Note: the PDK is modified. The flow below ran on IHP SG13G2 with a modified .lib file, in which the cells' delays, pin capacitances and power were randomly rescaled. The results are therefore not those of the original IHP SG13G2. The other PDK files (.lef, .gds, wire RC) are unchanged.

===== src/rtl/regfile_bypass.sv =====
// Two-read, one-write register file with async clear, optional zero register,
// optional write-to-read forwarding and a per-register busy scoreboard.
module regfile_bypass #(
    parameter int unsigned     WIDTH     = 32,
    parameter int unsigned     ADDR_W    = 5,
    parameter bit              ZERO_REG  = 1'b1,
    parameter bit              BYPASS    = 1'b1,
    parameter logic [WIDTH-1:0] RESET_VAL = '0
) (
    input  logic              clk,
    input  logic              rst_n,
    input  logic              WE,
    input  logic [ADDR_W-1:0] RW,
    input  logic [WIDTH-1:0]  busW,
    input  logic [ADDR_W-1:0] RA,
    input  logic [ADDR_W-1:0] RB,
    output logic [WIDTH-1:0]  busA,
    output logic [WIDTH-1:0]  busB,
    input  logic              SET,
    input  logic [ADDR_W-1:0] SA,
    output logic              busyA,
    output logic              busyB
);

    localparam int unsigned DEPTH = 1 << ADDR_W;

    logic [WIDTH-1:0] regs_q [DEPTH];
    logic [DEPTH-1:0] busy_q;
    logic [DEPTH-1:0] busy_d;
    logic             wr_ok;
    logic             set_ok;
    logic             fwd;

    assign wr_ok  = WE  && !(ZERO_REG && (RW == '0));
    assign set_ok = SET && !(ZERO_REG && (SA == '0));
    // rst_n gates forwarding so outputs show the cleared state during reset
    assign fwd    = BYPASS && rst_n && wr_ok;

    always_comb begin
        busy_d = busy_q;
        if (wr_ok)  busy_d[RW] = 1'b0;
        if (set_ok) busy_d[SA] = 1'b1;
    end

    always_ff @(posedge clk or negedge rst_n) begin
        if (!rst_n) begin
            for (int unsigned i = 0; i < DEPTH; i++) begin
                regs_q[i] <= RESET_VAL;
            end
            busy_q <= '0;
        end else begin
            if (wr_ok) regs_q[RW] <= busW;
            busy_q <= busy_d;
        end
    end

    always_comb begin
        busA  = regs_q[RA];
        busB  = regs_q[RB];
        busyA = busy_q[RA];
        busyB = busy_q[RB];
        if (fwd && (RA == RW)) begin
            busA = busW;
            if (!(SET && (SA == RA))) busyA = 1'b0;
        end
        if (fwd && (RB == RW)) begin
            busB = busW;
            if (!(SET && (SA == RB))) busyB = 1'b0;
        end
        if (ZERO_REG && (RA == '0)) begin
            busA  = '0;
            busyA = 1'b0;
        end
        if (ZERO_REG && (RB == '0)) begin
            busB  = '0;
            busyB = 1'b0;
        end
    end

endmodule


===== config.mk =====
export PLATFORM = ihp-sg13g2
export DESIGN_NAME = regfile_bypass
export DESIGN_NICKNAME = d
export VERILOG_FILES = /design/src/rtl/regfile_bypass.sv
export SDC_FILE = /design/constraint.sdc
export NUM_CORES = 2
export LEC_CHECK = 0
export ABC_AREA = 1
export BUFFER_PORTS_ARGS = -buffer_cell sg13g2_buf_2
export CORE_UTILIZATION = 60
export DETAILED_ROUTE_END_ITERATION = 16
export LIB_FILES = /design/modified/sg13g2_stdcell_typ_1p20V_25C.lib
export PLACE_DENSITY = 0.82
export SLEW_MARGIN = 40
export SYNTH_ARGS = -nofsm -noshare
export SYNTH_HDL_FRONTEND = slang
export SYNTH_SLANG_ARGS = --single-unit

===== constraint.sdc =====
create_clock -name clk -period 1.2 [get_ports clk]
set_clock_uncertainty 0.2 [all_clocks]
set_input_delay 0.06 -clock clk [delete_from_list [all_inputs] [get_ports clk]]
set_output_delay 0.06 -clock clk [all_outputs]
set_load 0.05 [all_outputs]

===== ihp-sg13g2_excerpts/config.mk =====
# From ihp-sg13g2/config.mk (excerpt)
# A value set with ?= is a default, which the design's own settings replace.
export DONT_USE_CELLS += \
sg13g2_lgcp_1 \
sg13g2_sighold \
sg13g2_slgcp_1 \
sg13g2_dfrbp_2
export IO_PLACER_V ?= Metal2
export IO_PLACER_H ?= Metal3
export CORE_MARGIN ?= 17.5
export PLACE_DENSITY ?= 0.65
export MIN_ROUTING_LAYER    ?= Metal2
export MAX_ROUTING_LAYER    ?= Metal5

===== ihp-sg13g2_excerpts/tech.lef =====
# From ihp-sg13g2/lef/sg13g2_tech.lef (excerpt)
LAYER Metal2
  TYPE ROUTING ;
  DIRECTION VERTICAL ;
  PITCH 0.48 ;
  WIDTH 0.20 ;
END Metal2
LAYER Metal3
  TYPE ROUTING ;
  DIRECTION HORIZONTAL ;
  PITCH 0.42 ;
  WIDTH 0.20 ;
END Metal3
LAYER Metal4
  TYPE ROUTING ;
  DIRECTION VERTICAL ;
  PITCH 0.48 ;
  WIDTH 0.20 ;
END Metal4
LAYER Metal5
  TYPE ROUTING ;
  DIRECTION HORIZONTAL ;
  PITCH 0.42 ;
  WIDTH 0.20 ;
END Metal5
# From ihp-sg13g2/lef/sg13g2_stdcell.lef (excerpt)
SITE CoreSite
  CLASS CORE ;
  SIZE 0.48 BY 3.78 ;
END CoreSite

===== ihp-sg13g2_excerpts/setRC.tcl =====
# From ihp-sg13g2/setRC.tcl (excerpt)
# kohm/um and pF/um, for estimates until the routed wires are extracted.
set_layer_rc -layer Metal2 -resistance 2.53519E-03 -capacitance 1.69121E-04
set_layer_rc -layer Metal3 -resistance 1.54329E-03 -capacitance 1.82832E-04
set_layer_rc -layer Metal4 -resistance 6.31424E-04 -capacitance 1.66454E-04
set_layer_rc -layer Metal5 -resistance 6.84051E-04 -capacitance 8.57431E-05
set_wire_rc -signal -resistance 2.07259E-03 -capacitance 1.73072E-04
set_wire_rc -clock -resistance 2.48603E-03 -capacitance 1.44812E-04

===== ihp-sg13g2_excerpts/modified/cells.lib =====
/* Modified .lib (not the original IHP SG13G2 values) */
/* Excerpt of the modified library that the flow read. It holds, for a selection of cell families,
   the type with the most instances after synthesis. It also covers part of the worst setup path
   after synthesis. Some of that path's arcs have their delay table, with only the index points near
   the path's slews and loads. Further tables are examples, with their first few index points only.
   Other cells, attributes and tables are omitted. */
/* /design/modified/sg13g2_stdcell_typ_1p20V_25C.lib (modified) */
library (sg13g2_stdcell_typ_1p20V_25C) {
  delay_model : table_lookup;
  capacitive_load_unit (1,pf);
  leakage_power_unit : "1pW";
  time_unit : "1ns";
  voltage_unit : "1V";
  nom_voltage : 1.2;
  power_lut_template (POWER_7x7ds1) {
    variable_1 : input_transition_time;
    variable_2 : total_output_net_capacitance;
  }
  lu_table_template (TIMING_DELAY_7x7ds1) {
    variable_1 : input_net_transition;
    variable_2 : total_output_net_capacitance;
  }
  power_lut_template (passive_POWER_7x1ds1) {
    variable_1 : input_transition_time;
  }
  cell (sg13g2_a21oi_1) {
    area : 9.072;
    cell_leakage_power : 61.8176;
    pin (Y) {
      direction : "output";
      function : "!((A1*A2)+B1)";
      timing () {
        related_pin : "A1";
        timing_sense : negative_unate;
        timing_type : combinational;
        cell_rise (TIMING_DELAY_7x7ds1) {
          index_1 ("0.0186, 0.0966");
          index_2 ("0.001, 0.0234");
          values ( \
            "0.0361209, 0.137601", \
            "0.0559388, 0.162595" \
          );
        }
      }
      internal_power () {
        related_pin : "B1";
        rise_power (POWER_7x7ds1) {
          index_1 ("0.0186, 0.0966, 0.174");
          index_2 ("0.001, 0.0234, 0.039");
          values ( \
            "0.00130082, 0.00156036, 0.00153642", \
            "0.00126634, 0.00141601, 0.00144387", \
            "0.00135567, 0.0013716, 0.00140612" \
          );
        }
      }
    }
    pin (A1) {
      direction : "input";
      capacitance : 0.00412907;
      rise_capacitance : 0.00409071;
      fall_capacitance : 0.00416743;
    }
    pin (A2) {
      direction : "input";
      capacitance : 0.0041778;
      rise_capacitance : 0.00424127;
      fall_capacitance : 0.00411433;
    }
    pin (B1) {
      direction : "input";
      capacitance : 0.00394326;
      rise_capacitance : 0.00403986;
      fall_capacitance : 0.00384667;
    }
  }
  cell (sg13g2_and2_1) {
    area : 9.072;
    cell_leakage_power : 100.455;
    pin (X) {
      direction : "output";
      function : "(A*B)";
    }
    pin (A) {
      direction : "input";
      capacitance : 0.00300022;
      rise_capacitance : 0.00300236;
      fall_capacitance : 0.00299807;
    }
    pin (B) {
      direction : "input";
      capacitance : 0.00299262;
      rise_capacitance : 0.00305561;
      fall_capacitance : 0.00292963;
    }
  }
  cell (sg13g2_and3_1) {
    area : 12.7008;
    pin (X) {
      direction : "output";
      function : "(A*B*C)";
      timing () {
        related_pin : "B";
        timing_sense : positive_unate;
        timing_type : combinational;
        cell_rise (TIMING_DELAY_7x7ds1) {
          index_1 ("0.0186, 0.0966, 0.174");
          index_2 ("0.001, 0.0234");
          values ( \
            "0.0525255, 0.0925232", \
            "0.0687839, 0.109164", \
            "0.0808547, 0.122117" \
          );
        }
      }
    }
    pin (A) {
      direction : "input";
      capacitance : 0.00299215;
      rise_capacitance : 0.00298375;
      fall_capacitance : 0.00300054;
    }
    pin (B) {
      direction : "input";
      capacitance : 0.002967;
      rise_capacitance : 0.00301671;
      fall_capacitance : 0.0029173;
    }
    pin (C) {
      direction : "input";
      capacitance : 0.00297653;
      rise_capacitance : 0.0030404;
      fall_capacitance : 0.00291265;
    }
  }
  cell (sg13g2_buf_16) {
    area : 45.36;
    pin (X) {
      direction : "output";
      function : "A";
      timing () {
        related_pin : "A";
        timing_sense : positive_unate;
        timing_type : combinational;
        cell_fall (TIMING_DELAY_7x7ds1) {
          index_1 ("0.0186, 0.0966");
          index_2 ("0.001, 0.3744");
          values ( \
            "0.0504983, 0.103648", \
            "0.0801256, 0.13431" \
          );
        }
      }
    }
    pin (A) {
      direction : "input";
      capacitance : 0.0172204;
      rise_capacitance : 0.0175092;
      fall_capacitance : 0.0169316;
    }
  }
  cell (sg13g2_buf_4) {
    area : 14.5152;
    cell_leakage_power : 155.183;
    pin (X) {
      direction : "output";
      function : "A";
    }
    pin (A) {
      direction : "input";
      capacitance : 0.00373917;
      rise_capacitance : 0.00389779;
      fall_capacitance : 0.00358056;
    }
  }
  cell (sg13g2_buf_8) {
    area : 23.5872;
    pin (X) {
      direction : "output";
      function : "A";
      timing () {
        related_pin : "A";
        timing_sense : positive_unate;
        timing_type : combinational;
        cell_rise (TIMING_DELAY_7x7ds1) {
          index_1 ("0.0186, 0.0966");
          index_2 ("0.001, 0.1872, 0.312");
          values ( \
            "0.0446963, 0.102969, 0.138062", \
            "0.0749428, 0.134156, 0.16913" \
          );
        }
      }
    }
    pin (A) {
      direction : "input";
      capacitance : 0.00865144;
      rise_capacitance : 0.00879594;
      fall_capacitance : 0.00850695;
    }
  }
  cell (sg13g2_dfrbpq_1) {
    area : 48.9888;
    cell_leakage_power : 387.992;
    pin (Q) {
      direction : "output";
      function : "IQ";
      timing () {
        related_pin : "CLK";
        timing_sense : non_unate;
        timing_type : rising_edge;
        cell_rise (TIMING_DELAY_7x7ds1) {
          index_1 ("0.0186, 0.0966");
          index_2 ("0.001, 0.0234");
          values ( \
            "0.109418, 0.155089", \
            "0.135718, 0.181791" \
          );
        }
      }
    }
    pin (CLK) {
      direction : "input";
      capacitance : 0.00271429;
      rise_capacitance : 0.00290996;
      fall_capacitance : 0.002486;
      internal_power () {
        rise_power (passive_POWER_7x1ds1) {
          index_1 ("0.0186, 0.0966, 0.174");
          values ( \
            "0.00817463, 0.00788877, 0.00790831" \
          );
        }
      }
    }
    pin (D) {
      direction : "input";
      capacitance : 0.00139123;
      rise_capacitance : 0.00138134;
      fall_capacitance : 0.00140113;
    }
    pin (RESET_B) {
      direction : "input";
      capacitance : 0.00498493;
      rise_capacitance : 0.00499466;
      fall_capacitance : 0.00497681;
    }
    ff (IQ,IQN) {
      clear : "RESET_B'";
      clocked_on : "CLK";
      next_state : "D";
    }
  }
  cell (sg13g2_inv_1) {
    area : 5.4432;
    cell_leakage_power : 28.9815;
    pin (Y) {
      direction : "output";
      function : "!(A)";
      timing () {
        related_pin : "A";
        timing_sense : negative_unate;
        timing_type : combinational;
        cell_rise (TIMING_DELAY_7x7ds1) {
          index_1 ("0.0186, 0.0966, 0.174");
          index_2 ("0.001, 0.0234, 0.039");
          values ( \
            "0.0119275, 0.0492402, 0.0743195", \
            "0.0231034, 0.0738798, 0.0999584", \
            "0.0286864, 0.0933974, 0.122517" \
          );
        }
      }
    }
    pin (A) {
      direction : "input";
      capacitance : 0.00301082;
      rise_capacitance : 0.00306516;
      fall_capacitance : 0.0029565;
    }
  }
  cell (sg13g2_nand2_1) {
    area : 7.2576;
    cell_leakage_power : 48.7474;
    pin (Y) {
      direction : "output";
      function : "!(A*B)";
      timing () {
        related_pin : "A";
        timing_sense : negative_unate;
        timing_type : combinational;
        cell_rise (TIMING_DELAY_7x7ds1) {
          index_1 ("0.0186, 0.0966, 0.174");
          index_2 ("0.001, 0.0234, 0.039");
          values ( \
            "0.0174929, 0.0668824, 0.100174", \
            "0.0336533, 0.099725, 0.134204", \
            "0.0417181, 0.125747, 0.164344" \
          );
        }
      }
    }
    pin (A) {
      direction : "input";
      capacitance : 0.00386715;
      rise_capacitance : 0.00392304;
      fall_capacitance : 0.00381125;
    }
    pin (B) {
      direction : "input";
      capacitance : 0.00399068;
      rise_capacitance : 0.00414868;
      fall_capacitance : 0.00383267;
    }
  }
  cell (sg13g2_nor2_1) {
    area : 7.2576;
    cell_leakage_power : 45.6079;
    pin (Y) {
      direction : "output";
      function : "!(A+B)";
      internal_power () {
        related_pin : "B";
        rise_power (POWER_7x7ds1) {
          index_1 ("0.0186, 0.0966");
          index_2 ("0.001, 0.0234");
          values ( \
            "0.00193233, 0.00229375", \
            "0.00186016, 0.00207464" \
          );
        }
      }
    }
    pin (A) {
      direction : "input";
      capacitance : 0.0031319;
      rise_capacitance : 0.00310255;
      fall_capacitance : 0.00316126;
    }
    pin (B) {
      direction : "input";
      capacitance : 0.00300663;
      rise_capacitance : 0.00308255;
      fall_capacitance : 0.0029307;
    }
  }
  cell (sg13g2_nor2_2) {
    area : 10.8864;
    pin (Y) {
      direction : "output";
      function : "!(A+B)";
      timing () {
        related_pin : "A";
        timing_sense : negative_unate;
        timing_type : combinational;
        cell_fall (TIMING_DELAY_7x7ds1) {
          index_1 ("0.0186, 0.0966, 0.174");
          index_2 ("0.001, 0.0234, 0.039");
          values ( \
            "0.015842, 0.0340473, 0.0458218", \
            "0.0327562, 0.0616172, 0.0761723", \
            "0.0422696, 0.080258, 0.0985456" \
          );
        }
      }
    }
    pin (A) {
      direction : "input";
      capacitance : 0.00597742;
      rise_capacitance : 0.00593033;
      fall_capacitance : 0.00602451;
    }
    pin (B) {
      direction : "input";
      capacitance : 0.00577245;
      rise_capacitance : 0.00592365;
      fall_capacitance : 0.00562124;
    }
  }
  cell (sg13g2_nor3_1) {
    area : 9.072;
    pin (Y) {
      direction : "output";
      function : "!(A+B+C)";
      timing () {
        related_pin : "B";
        timing_sense : negative_unate;
        timing_type : combinational;
        cell_rise (TIMING_DELAY_7x7ds1) {
          index_1 ("0.0186, 0.0966");
          index_2 ("0.001, 0.0234, 0.039");
          values ( \
            "0.0477903, 0.181011, 0.272642", \
            "0.0646435, 0.200259, 0.292137" \
          );
        }
      }
      timing () {
        related_pin : "C";
        timing_sense : negative_unate;
        timing_type : combinational;
        cell_fall (TIMING_DELAY_7x7ds1) {
          index_1 ("0.0186, 0.0966, 0.174");
          index_2 ("0.001, 0.0234");
          values ( \
            "0.0159889, 0.0491157", \
            "0.0317737, 0.0800268", \
            "0.0400729, 0.103037" \
          );
        }
      }
    }
    pin (A) {
      direction : "input";
      capacitance : 0.00310131;
      rise_capacitance : 0.00305923;
      fall_capacitance : 0.00314337;
    }
    pin (B) {
      direction : "input";
      capacitance : 0.00311293;
      rise_capacitance : 0.00310303;
      fall_capacitance : 0.00312284;
    }
    pin (C) {
      direction : "input";
      capacitance : 0.00298572;
      rise_capacitance : 0.00306547;
      fall_capacitance : 0.00290598;
    }
  }
  cell (sg13g2_o21ai_1) {
    area : 9.072;
    cell_leakage_power : 65.8528;
    pin (Y) {
      direction : "output";
      function : "!((A1+A2)*B1)";
      timing () {
        related_pin : "A1";
        timing_sense : negative_unate;
        timing_type : combinational;
        cell_rise (TIMING_DELAY_7x7ds1) {
          index_1 ("0.0186, 0.0966");
          index_2 ("0.001, 0.0234");
          values ( \
            "0.0541416, 0.181138", \
            "0.0772321, 0.207386" \
          );
        }
      }
    }
    pin (A1) {
      direction : "input";
      capacitance : 0.00458531;
      rise_capacitance : 0.00471128;
      fall_capacitance : 0.00445933;
    }
    pin (A2) {
      direction : "input";
      capacitance : 0.00454322;
      rise_capacitance : 0.00479745;
      fall_capacitance : 0.00428898;
    }
    pin (B1) {
      direction : "input";
      capacitance : 0.0043651;
      rise_capacitance : 0.00448748;
      fall_capacitance : 0.00424271;
    }
  }
  cell (sg13g2_xnor2_1) {
    area : 14.5152;
    cell_leakage_power : 89.5928;
    pin (Y) {
      direction : "output";
      function : "!(A^B)";
      timing () {
        related_pin : "A";
        timing_sense : non_unate;
        timing_type : combinational;
        cell_rise (TIMING_DELAY_7x7ds1) {
          index_1 ("0.0186, 0.0966");
          index_2 ("0.001, 0.0234, 0.039");
          values ( \
            "0.0320937, 0.109985, 0.163045", \
            "0.0483433, 0.128964, 0.182239" \
          );
        }
      }
    }
    pin (A) {
      direction : "input";
      capacitance : 0.00579044;
      rise_capacitance : 0.00582463;
      fall_capacitance : 0.00575626;
    }
    pin (B) {
      direction : "input";
      capacitance : 0.00524096;
      rise_capacitance : 0.0052629;
      fall_capacitance : 0.00521902;
    }
  }
}

(results with the modified .lib)
Yosys cells after proc, flatten, opt, wreduce, memory -nomap -nowiden
Cells that the tools add are included.
Word-level totals
  register bits after elaboration: 1056
  output and inout bits: 66
  bits of input ports: 56
  logic and storage cells: 98
Cells by class
  multiplexer cells: 29
  equality and inequality tests: 4
  magnitude comparators: 10
  bitwise operators: 6
  reductions and logical operators: 16
Operators with widths (number)
  bitwise mux 1024 bit: 1
  2-to-1 mux 32 bit: 11
  binary-select mux 32 bit (select 5 bit): 2
  demux 32 bit (select 5 bit): 1
  bitwise AND 32 bit: 1
  NOT 32 bit: 1
  OR 32 bit: 1
  less-than comparator 5 x 6 -> 1 bit, second input constant: 4
  equality test 5 bit: 4
  logical NOT 5 bit: 4
  >= comparator 6 bit, second input constant: 3
  NOT 5 -> 6 bit: 3
  binary-select mux 1 bit (select 5 bit): 2
  demux 1 bit (select 5 bit): 2
  >= comparator 5 x 1 -> 1 bit, second input constant: 2
  logical AND 1 bit: 10
  2-to-1 mux 1 bit: 10
  less-than comparator 6 x 1 -> 1 bit, second input constant: 1
  logical NOT 1 bit: 2

Longest topological paths before layout
  word-level depth: 9
  mapped depth: 15
  depth with buffers taken out: 12

Worst setup path after synthesis
Ideal clock, no wire load.
  path type: input to output
  start point: in RB[2]
  end point: out busB[30]
  data required time: 940 ps
  data arrival time: 878 ps
  cell stages on the path: 13
  path slack: 62 ps
  buffers on the path: 6
  path through: buf_8 -> buf_16 -> nor2_2 -> buf_8 -> buf_16 -> buf_16 -> buf_16 -> a21oi_1 -> and3_1 -> nor3_1 -> nor3_1 -> nor3_2 -> nor2b_1
On the way
  cells in the longest elaborated chain, start to end: 6
  elaborated cells on any way between the ends: 9
  classes of those cells: 1 x eq/ne; 5 x mux; 1 x bitwise; 2 x reduce/logical
Ends and longest elaborated chain
  from (decl): line 16  | input logic [ADDR_W-1:0] RB,
  NOT 5 -> 6 bit (not written as such): line 59  | busB = regs_q[RB];
  binary-select mux 32 bit (select 5 bit): line 59
  2-to-1 mux 32 bit (not written as such) (2 in series): line 59
  2-to-1 mux 32 bit: line 66  | if (fwd && (RB == RW)) begin
  2-to-1 mux 32 bit *: line 74  | if (ZERO_REG && (RB == '0)) begin
  to (decl): line 18  | output logic [WIDTH-1:0] busB,
Mark *: on every way between the ends. The rest lies on a longest branch, timed or not. The select of a mux whose other input is x is not followed.

Final worst setup path
  start point: in RW[4]
  end point: reg regs_q[220] (netlist bit)
On the way
  cells in the longest elaborated chain, start to end: 6
  elaborated cells on any way between the ends: 10
  classes of those cells: 2 x order compare; 3 x mux; 1 x bitwise; 4 x reduce/logical
Ends and longest elaborated chain
  from (decl): line 13  | input logic [ADDR_W-1:0] RW,
  NOT 5 -> 6 bit (not written as such): line 52  | if (wr_ok) regs_q[RW] <= busW;
  >= comparator 6 bit (not written as such) or less-than comparator 6 x 1 -> 1 bit (tied branches): line 52
  logical AND 1 bit (not written as such): line 52
  2-to-1 mux 32 bit (not written as such): line 52
  demux 32 bit (select 5 bit): line 52
  bitwise mux 1024 bit: line 52
  to (signal, indexed assignment): line 52
  to (decl): line 27  | logic [WIDTH-1:0] regs_q [DEPTH];
Parallel ways exist; a longest one is shown, timed or not.
A chain may end at the register's enable or synchronous reset.

Use of the excerpt's cells after synthesis
Cells by type
  nor2_1: number 2678, area 19435.9 µm²
  dfrbpq_1: number 1023, area 50115.5 µm²
  nor3_1: number 813, area 7375.5 µm²
  nand2_1: number 808, area 5864.1 µm²
  a21oi_1: number 743, area 6740.5 µm²
  inv_1: number 711, area 3870.1 µm²
  o21ai_1: number 503, area 4563.2 µm²
  buf_4: number 238, area 3454.6 µm²
  buf_8: number 224, area 5283.5 µm²
  and2_1: number 73, area 662.3 µm²
  and3_1: number 44, area 558.8 µm²
  buf_16: number 19, area 861.8 µm²
  xnor2_1: number 9, area 130.6 µm²
  nor2_2: number 6, area 65.3 µm²
  other types (19): number 815, area 8043.7 µm²
  total: number 8707, area 117025.6 µm²

Worst setup path after synthesis, arc by arc
Ideal clock, no wire load.
Start of the path
  path type: input to output
  input arrival: 0.0600 ns
Arcs
  buf_8: arc A to X, transitions rise to rise, input transition 0.0000 ns, output load 0.0295 pF, arc delay 0.0464 ns, output arrival 0.1064 ns
  buf_16: arc A to X, transitions rise to rise, input transition 0.0218 ns, output load 0.0669 pF, arc delay 0.0565 ns, output arrival 0.1628 ns
  nor2_2: arc A to Y, transitions rise to fall, input transition 0.0245 ns, output load 0.0085 pF, arc delay 0.0235 ns, output arrival 0.1863 ns
  buf_8: arc A to X, transitions fall to fall, input transition 0.0169 ns, output load 0.0486 pF, arc delay 0.0632 ns, output arrival 0.2495 ns
  buf_16: arc A to X, transitions fall to fall, input transition 0.0268 ns, output load 0.0839 pF, arc delay 0.0654 ns, output arrival 0.3150 ns
  buf_16: arc A to X, transitions fall to fall, input transition 0.0254 ns, output load 0.0516 pF, arc delay 0.0603 ns, output arrival 0.3753 ns
  buf_16: arc A to X, transitions fall to fall, input transition 0.0206 ns, output load 0.0395 pF, arc delay 0.0568 ns, output arrival 0.4320 ns
  a21oi_1: arc A1 to Y, transitions fall to rise, input transition 0.0187 ns, output load 0.0030 pF, arc delay 0.0453 ns, output arrival 0.4773 ns
  and3_1: arc B to X, transitions rise to rise, input transition 0.0446 ns, output load 0.0031 pF, arc delay 0.0616 ns, output arrival 0.5390 ns
  nor3_1: arc C to Y, transitions rise to fall, input transition 0.0173 ns, output load 0.0031 pF, arc delay 0.0188 ns, output arrival 0.5578 ns
  nor3_1: arc B to Y, transitions fall to rise, input transition 0.0222 ns, output load 0.0059 pF, arc delay 0.0778 ns, output arrival 0.6356 ns
  nor3_2: arc C to Y, transitions rise to fall, input transition 0.0763 ns, output load 0.0029 pF, arc delay 0.0274 ns, output arrival 0.6630 ns
  nor2b_1: arc A to Y, transitions fall to rise, input transition 0.0166 ns, output load 0.0500 pF, arc delay 0.2148 ns, output arrival 0.8778 ns
At the end point
  data arrival time: 0.8778 ns
  data required time: 0.9400 ns
  path slack: 0.0622 ns

(results with the modified .lib)
==> load_flow_metrics.sql <==
INSERT INTO impl_metrics (metric_group, metric, value, unit) VALUES
('logic_synthesis', 'yosysSeqAreaShare', '0.428', ''),
('clocking', 'clock_sinks', '1023', ''),
('timing', 'rsz0062_at_grt', 'true', ''),
('place', 'dp_worst_setup_slack', '-0.664', 'ns'),
('die', 'initial_util', '0.605', ''),
('logic_synthesis', 'synth_area_leader_cell', 'dfrbpq_1', ''),
('grt', 'antenna_violations_before_repair', '0', ''),
('die', 'design.portCount', '122', ''),
('logic_synthesis', 'synth_top_cells_by_count', 'nor2_1, dfrbpq_1, nor3_1', ''),
('logic_synthesis', 'syn-instance-count', '8707', ''),
('finish', 'nFillCells', '5736', ''),
('detailed_routing', 'route.detailed.vias_per_inst', '8.46', ''),
('grt', 'grt_util_metal3', '0.341', ''),
('worst_setup_path', 'worst_r2r_startpoint', 'regs_q[472]$_DFFE_PN0P_', ''),
('detailed_routing', 'postRouteAntennaNets', '0', ''),
('run_status', 'result_of_the_run', 'finished with violations', ''),
('job', 'timing.max_cap.violations', '0', ''),
('timing', 'max_slew.worst_pin.slew', '0.409', 'ns'),
('grt', 'grt_first_pass_wirelength', '614', 'mm'),
('timing', 'slew_headroom', '0.837', ''),
('logic_synthesis', 'synth-main-ff-cell', 'dfrbpq_1', ''),
('logic_synthesis', 'postSynthNetCount', '8763', ''),
('logic_synthesis', 'syn_avg_cell_area', '13.4', 'sq um'),
('grt', 'gr-max-usage-layer', 'Metal2', ''),
('worst_setup_path', 'rr_worst_depth', '19', ''),
('grt', 'global_route.usage.metal2', '0.523', ''),
('detailed_routing', 'routedWlPerCell', '49.6', 'um'),
('detailed_routing', 'drc', '0', ''),
('worst_setup_path', 'crit_slowest_cell', 'dlygate4sd3_1', ''),
('logic_synthesis', 'post_synth_instance_area', '117000', 'sq um'),
('grt', 'global_route_total_overflow', '0', ''),
('logic_synthesis', 'synth.lib_cells_used.distinct', '33', ''),
('clocking', 'cts_buffers', '178', ''),
('finish', 'synthToLayoutAreaGrowth', '29.0', '%'),
('timing', 'setup_viol_count_final', '460', ''),
('logic_synthesis', 'synth_top_cells_by_area', 'dfrbpq_1, nor2_1, nor3_1', ''),
('place', 'placement.io_buffers', '121', ''),
('logic_synthesis', 'synth_seq_cells', '1023', ''),
('grt', 'grt_util_all_layers', '0.238', ''),
('run_status', 'violations', 'fanout limit, setup timing', ''),
('clocking', 'h-tree-depth', '5', ''),
('timing', 'drv_slew', '0', ''),
('clocking', 'cts.reportedPaths.clkPinSlew', '0.02', 'ns'),
('place', 'dp.final_hpwl', '283', 'mm'),
('timing', 'max_fanout_violation_count', '1', ''),
('worst_setup_path', 'crit_required', '1.24', 'ns'),
('timing', 'final.hold.worst_slack', '0.000544', 'ns'),
('timing', 'final_period_minus_worst_setup_slack', '1.56', 'ns'),
('finish', 'postLayoutCellArea', '151000', 'sq um'),
('timing', 'hold_viol', '0', ''),
('pwr', 'peakVddDrop', '15.9', 'mV'),
('worst_hold_path', 'hold_critical_path_depth', '2', ''),
('clocking', 'cts.path.max_buffers', '4', ''),
('logic_synthesis', 'synthMostInstantiatedCell', 'nor2_1', ''),
('die', 'nWellTaps', '0', ''),
('worst_setup_path', 'critPathMaxFanout', '8', ''),
('worst_setup_path', 'worstPathCellList', 'buf_2, buf_1, buf_2, inv_1, nor3_2, buf_8, nand2_2, buf_4, dlygate4sd3_1, buf_8, nor2_1, dlygate4sd3_1, a21oi_1', ''),
('pwr', 'power-per-cell-area', '596', 'nW/um^2'),
('logic_synthesis', 'synth_top_area_frac', '0.428', ''),
('die', 'die_area', '227000', 'sq um'),
('die', 'core_region_area', '193000', 'sq um'),
('die', 'row_count', '116', ''),
('finish', 'drive_gt1_frac', '0.307', ''),
('detailed_routing', 'drtIter0Drc', '15600', ''),
('finish', 'fin_nets', '10400', ''),
('timing', 'postLayoutSetupSlackWorst', '-0.363', 'ns'),
('worst_hold_path', 'min_path_type', 'reg2reg', ''),
('grt', 'grt_use_metal4', '0.103', ''),
('clocking', 'cts_tree', 'built', ''),
('logic_synthesis', 'ys_warns', '1', ''),
('worst_setup_path', 'setup.worst_path.class', 'in2reg', '');
## per-layer routing
layer | vias to the layer above | wire [um]
Metal1 | 31800 | -
Metal2 | 38400 | 170000
Metal3 | 14700 | 184000
Metal4 | 2249 | 140000
Metal5 | - | 17600
## worst paths after layout
kind | endpoint | slack [ns]
max in group asynchronous | regs_q[949]$_DFFE_PN0P_ | 0.01
min in group asynchronous | busy_q[18]$_DFF_PN0_ | 0.09
hold / removal | regs_q[236]$_DFFE_PN0P_ | 0.0005
hold reg to reg | regs_q[236]$_DFFE_PN0P_ | 0.0005
setup / recovery | regs_q[220]$_DFFE_PN0P_ | -0.36
setup reg to reg | regs_q[472]$_DFFE_PN0P_ | -0.17
## layout make-up
class,instances,area [sq um],area share
multi-input combinational,6204,58200,0.385
sequential,1023,50700,0.336
timing repair buffer,2174,29600,0.196
clock buffer,180,8160,0.0541
inverter,723,4260,0.0282
clock inverter,2,12.7,0.0000841
## where the power goes
part | internal [mW] | switching (mW) | total (mW)
Clock | 13.8 | 12.6 | 26.4
Combinational | 6.02 | 14.3 | 20.4
Sequential | 39.6 | 3.73 | 43.3
Total | 59.4 | 30.6 | 90.0
## kinds of logic after synthesis
logic type,after synthesis,share of synthesized area
simple gates,4890,0.332
xor+xnor,14,0.00174
buf+inv,1480,0.136
flops,1023,0.428
compound gates,1300,0.102
## metrics by stage
| step | total power [mW] | utilization | cells | setup TNS, ns |
|---|---|---|---|---|
| 2_1_floorplan | 50.2 | - | 8707 | 0 |
| 6_report | 90.0 | 0.781 | 10300 | -41.22 |
| 4_1_cts | 82.9 | 0.756 | 10200 | -13.66 |
| 5_1_grt | 90.9 | 0.781 | 10300 | -27.55 |
| 3_5_place_dp | 56.0 | 0.661 | 9776 | -64.69 |
| 3_3_place_gp | 55.2 | 0.661 | 9771 | -45.39 |
## registers in the layout, indices dropped and copies added, names as in the netlist
signal,flops
regs_q,992
busy_q,31
## cells in the final DEF, fill, tap and decap left out, types with 108 or more instances in the layout
cell type / netlist / routed
dfrbpq_2: 0 / 320
dlygate4sd3_1: 0 / 155
nor2b_2: 12 / 113
buf_8: 224 / 507
o21ai_1: 503 / 503
inv_1: 711 / 598
buf_2: 152 / 351
inv_2: 4 / 112
nor3_1: 813 / 342
dfrbpq_1: 1023 / 703
buf_16: 19 / 224
nor2_1: 2678 / 2181
a21oi_1: 743 / 706
buf_4: 238 / 252
nand2_1: 808 / 734
nor3_2: 23 / 494
nor2_2: 6 / 503
buf_1: 124 / 859
nand2_2: 34 / 108
## timing repair
| item | in CTS | in global routing |
|---|---|---|
| pin swaps | 365 | 349 |
| endpoints found under the hold margin | 1032 | 173 |
| hold buffers | 137 | 40 |
| setup buffers | 144 | 68 |
| gates resized for setup | 1264 | 828 |
| setup endpoints to repair | 66 | 373 |
## worst max-delay path: cells and delay by family
kind                   cells  cell delay (ns)
AND/OR/NAND/NOR            3             0.20
buffers and inverters      9             1.30
AO/OA/AOI/OAI              1             0.04
Note: power is estimated with default switching activity, not from simulation.
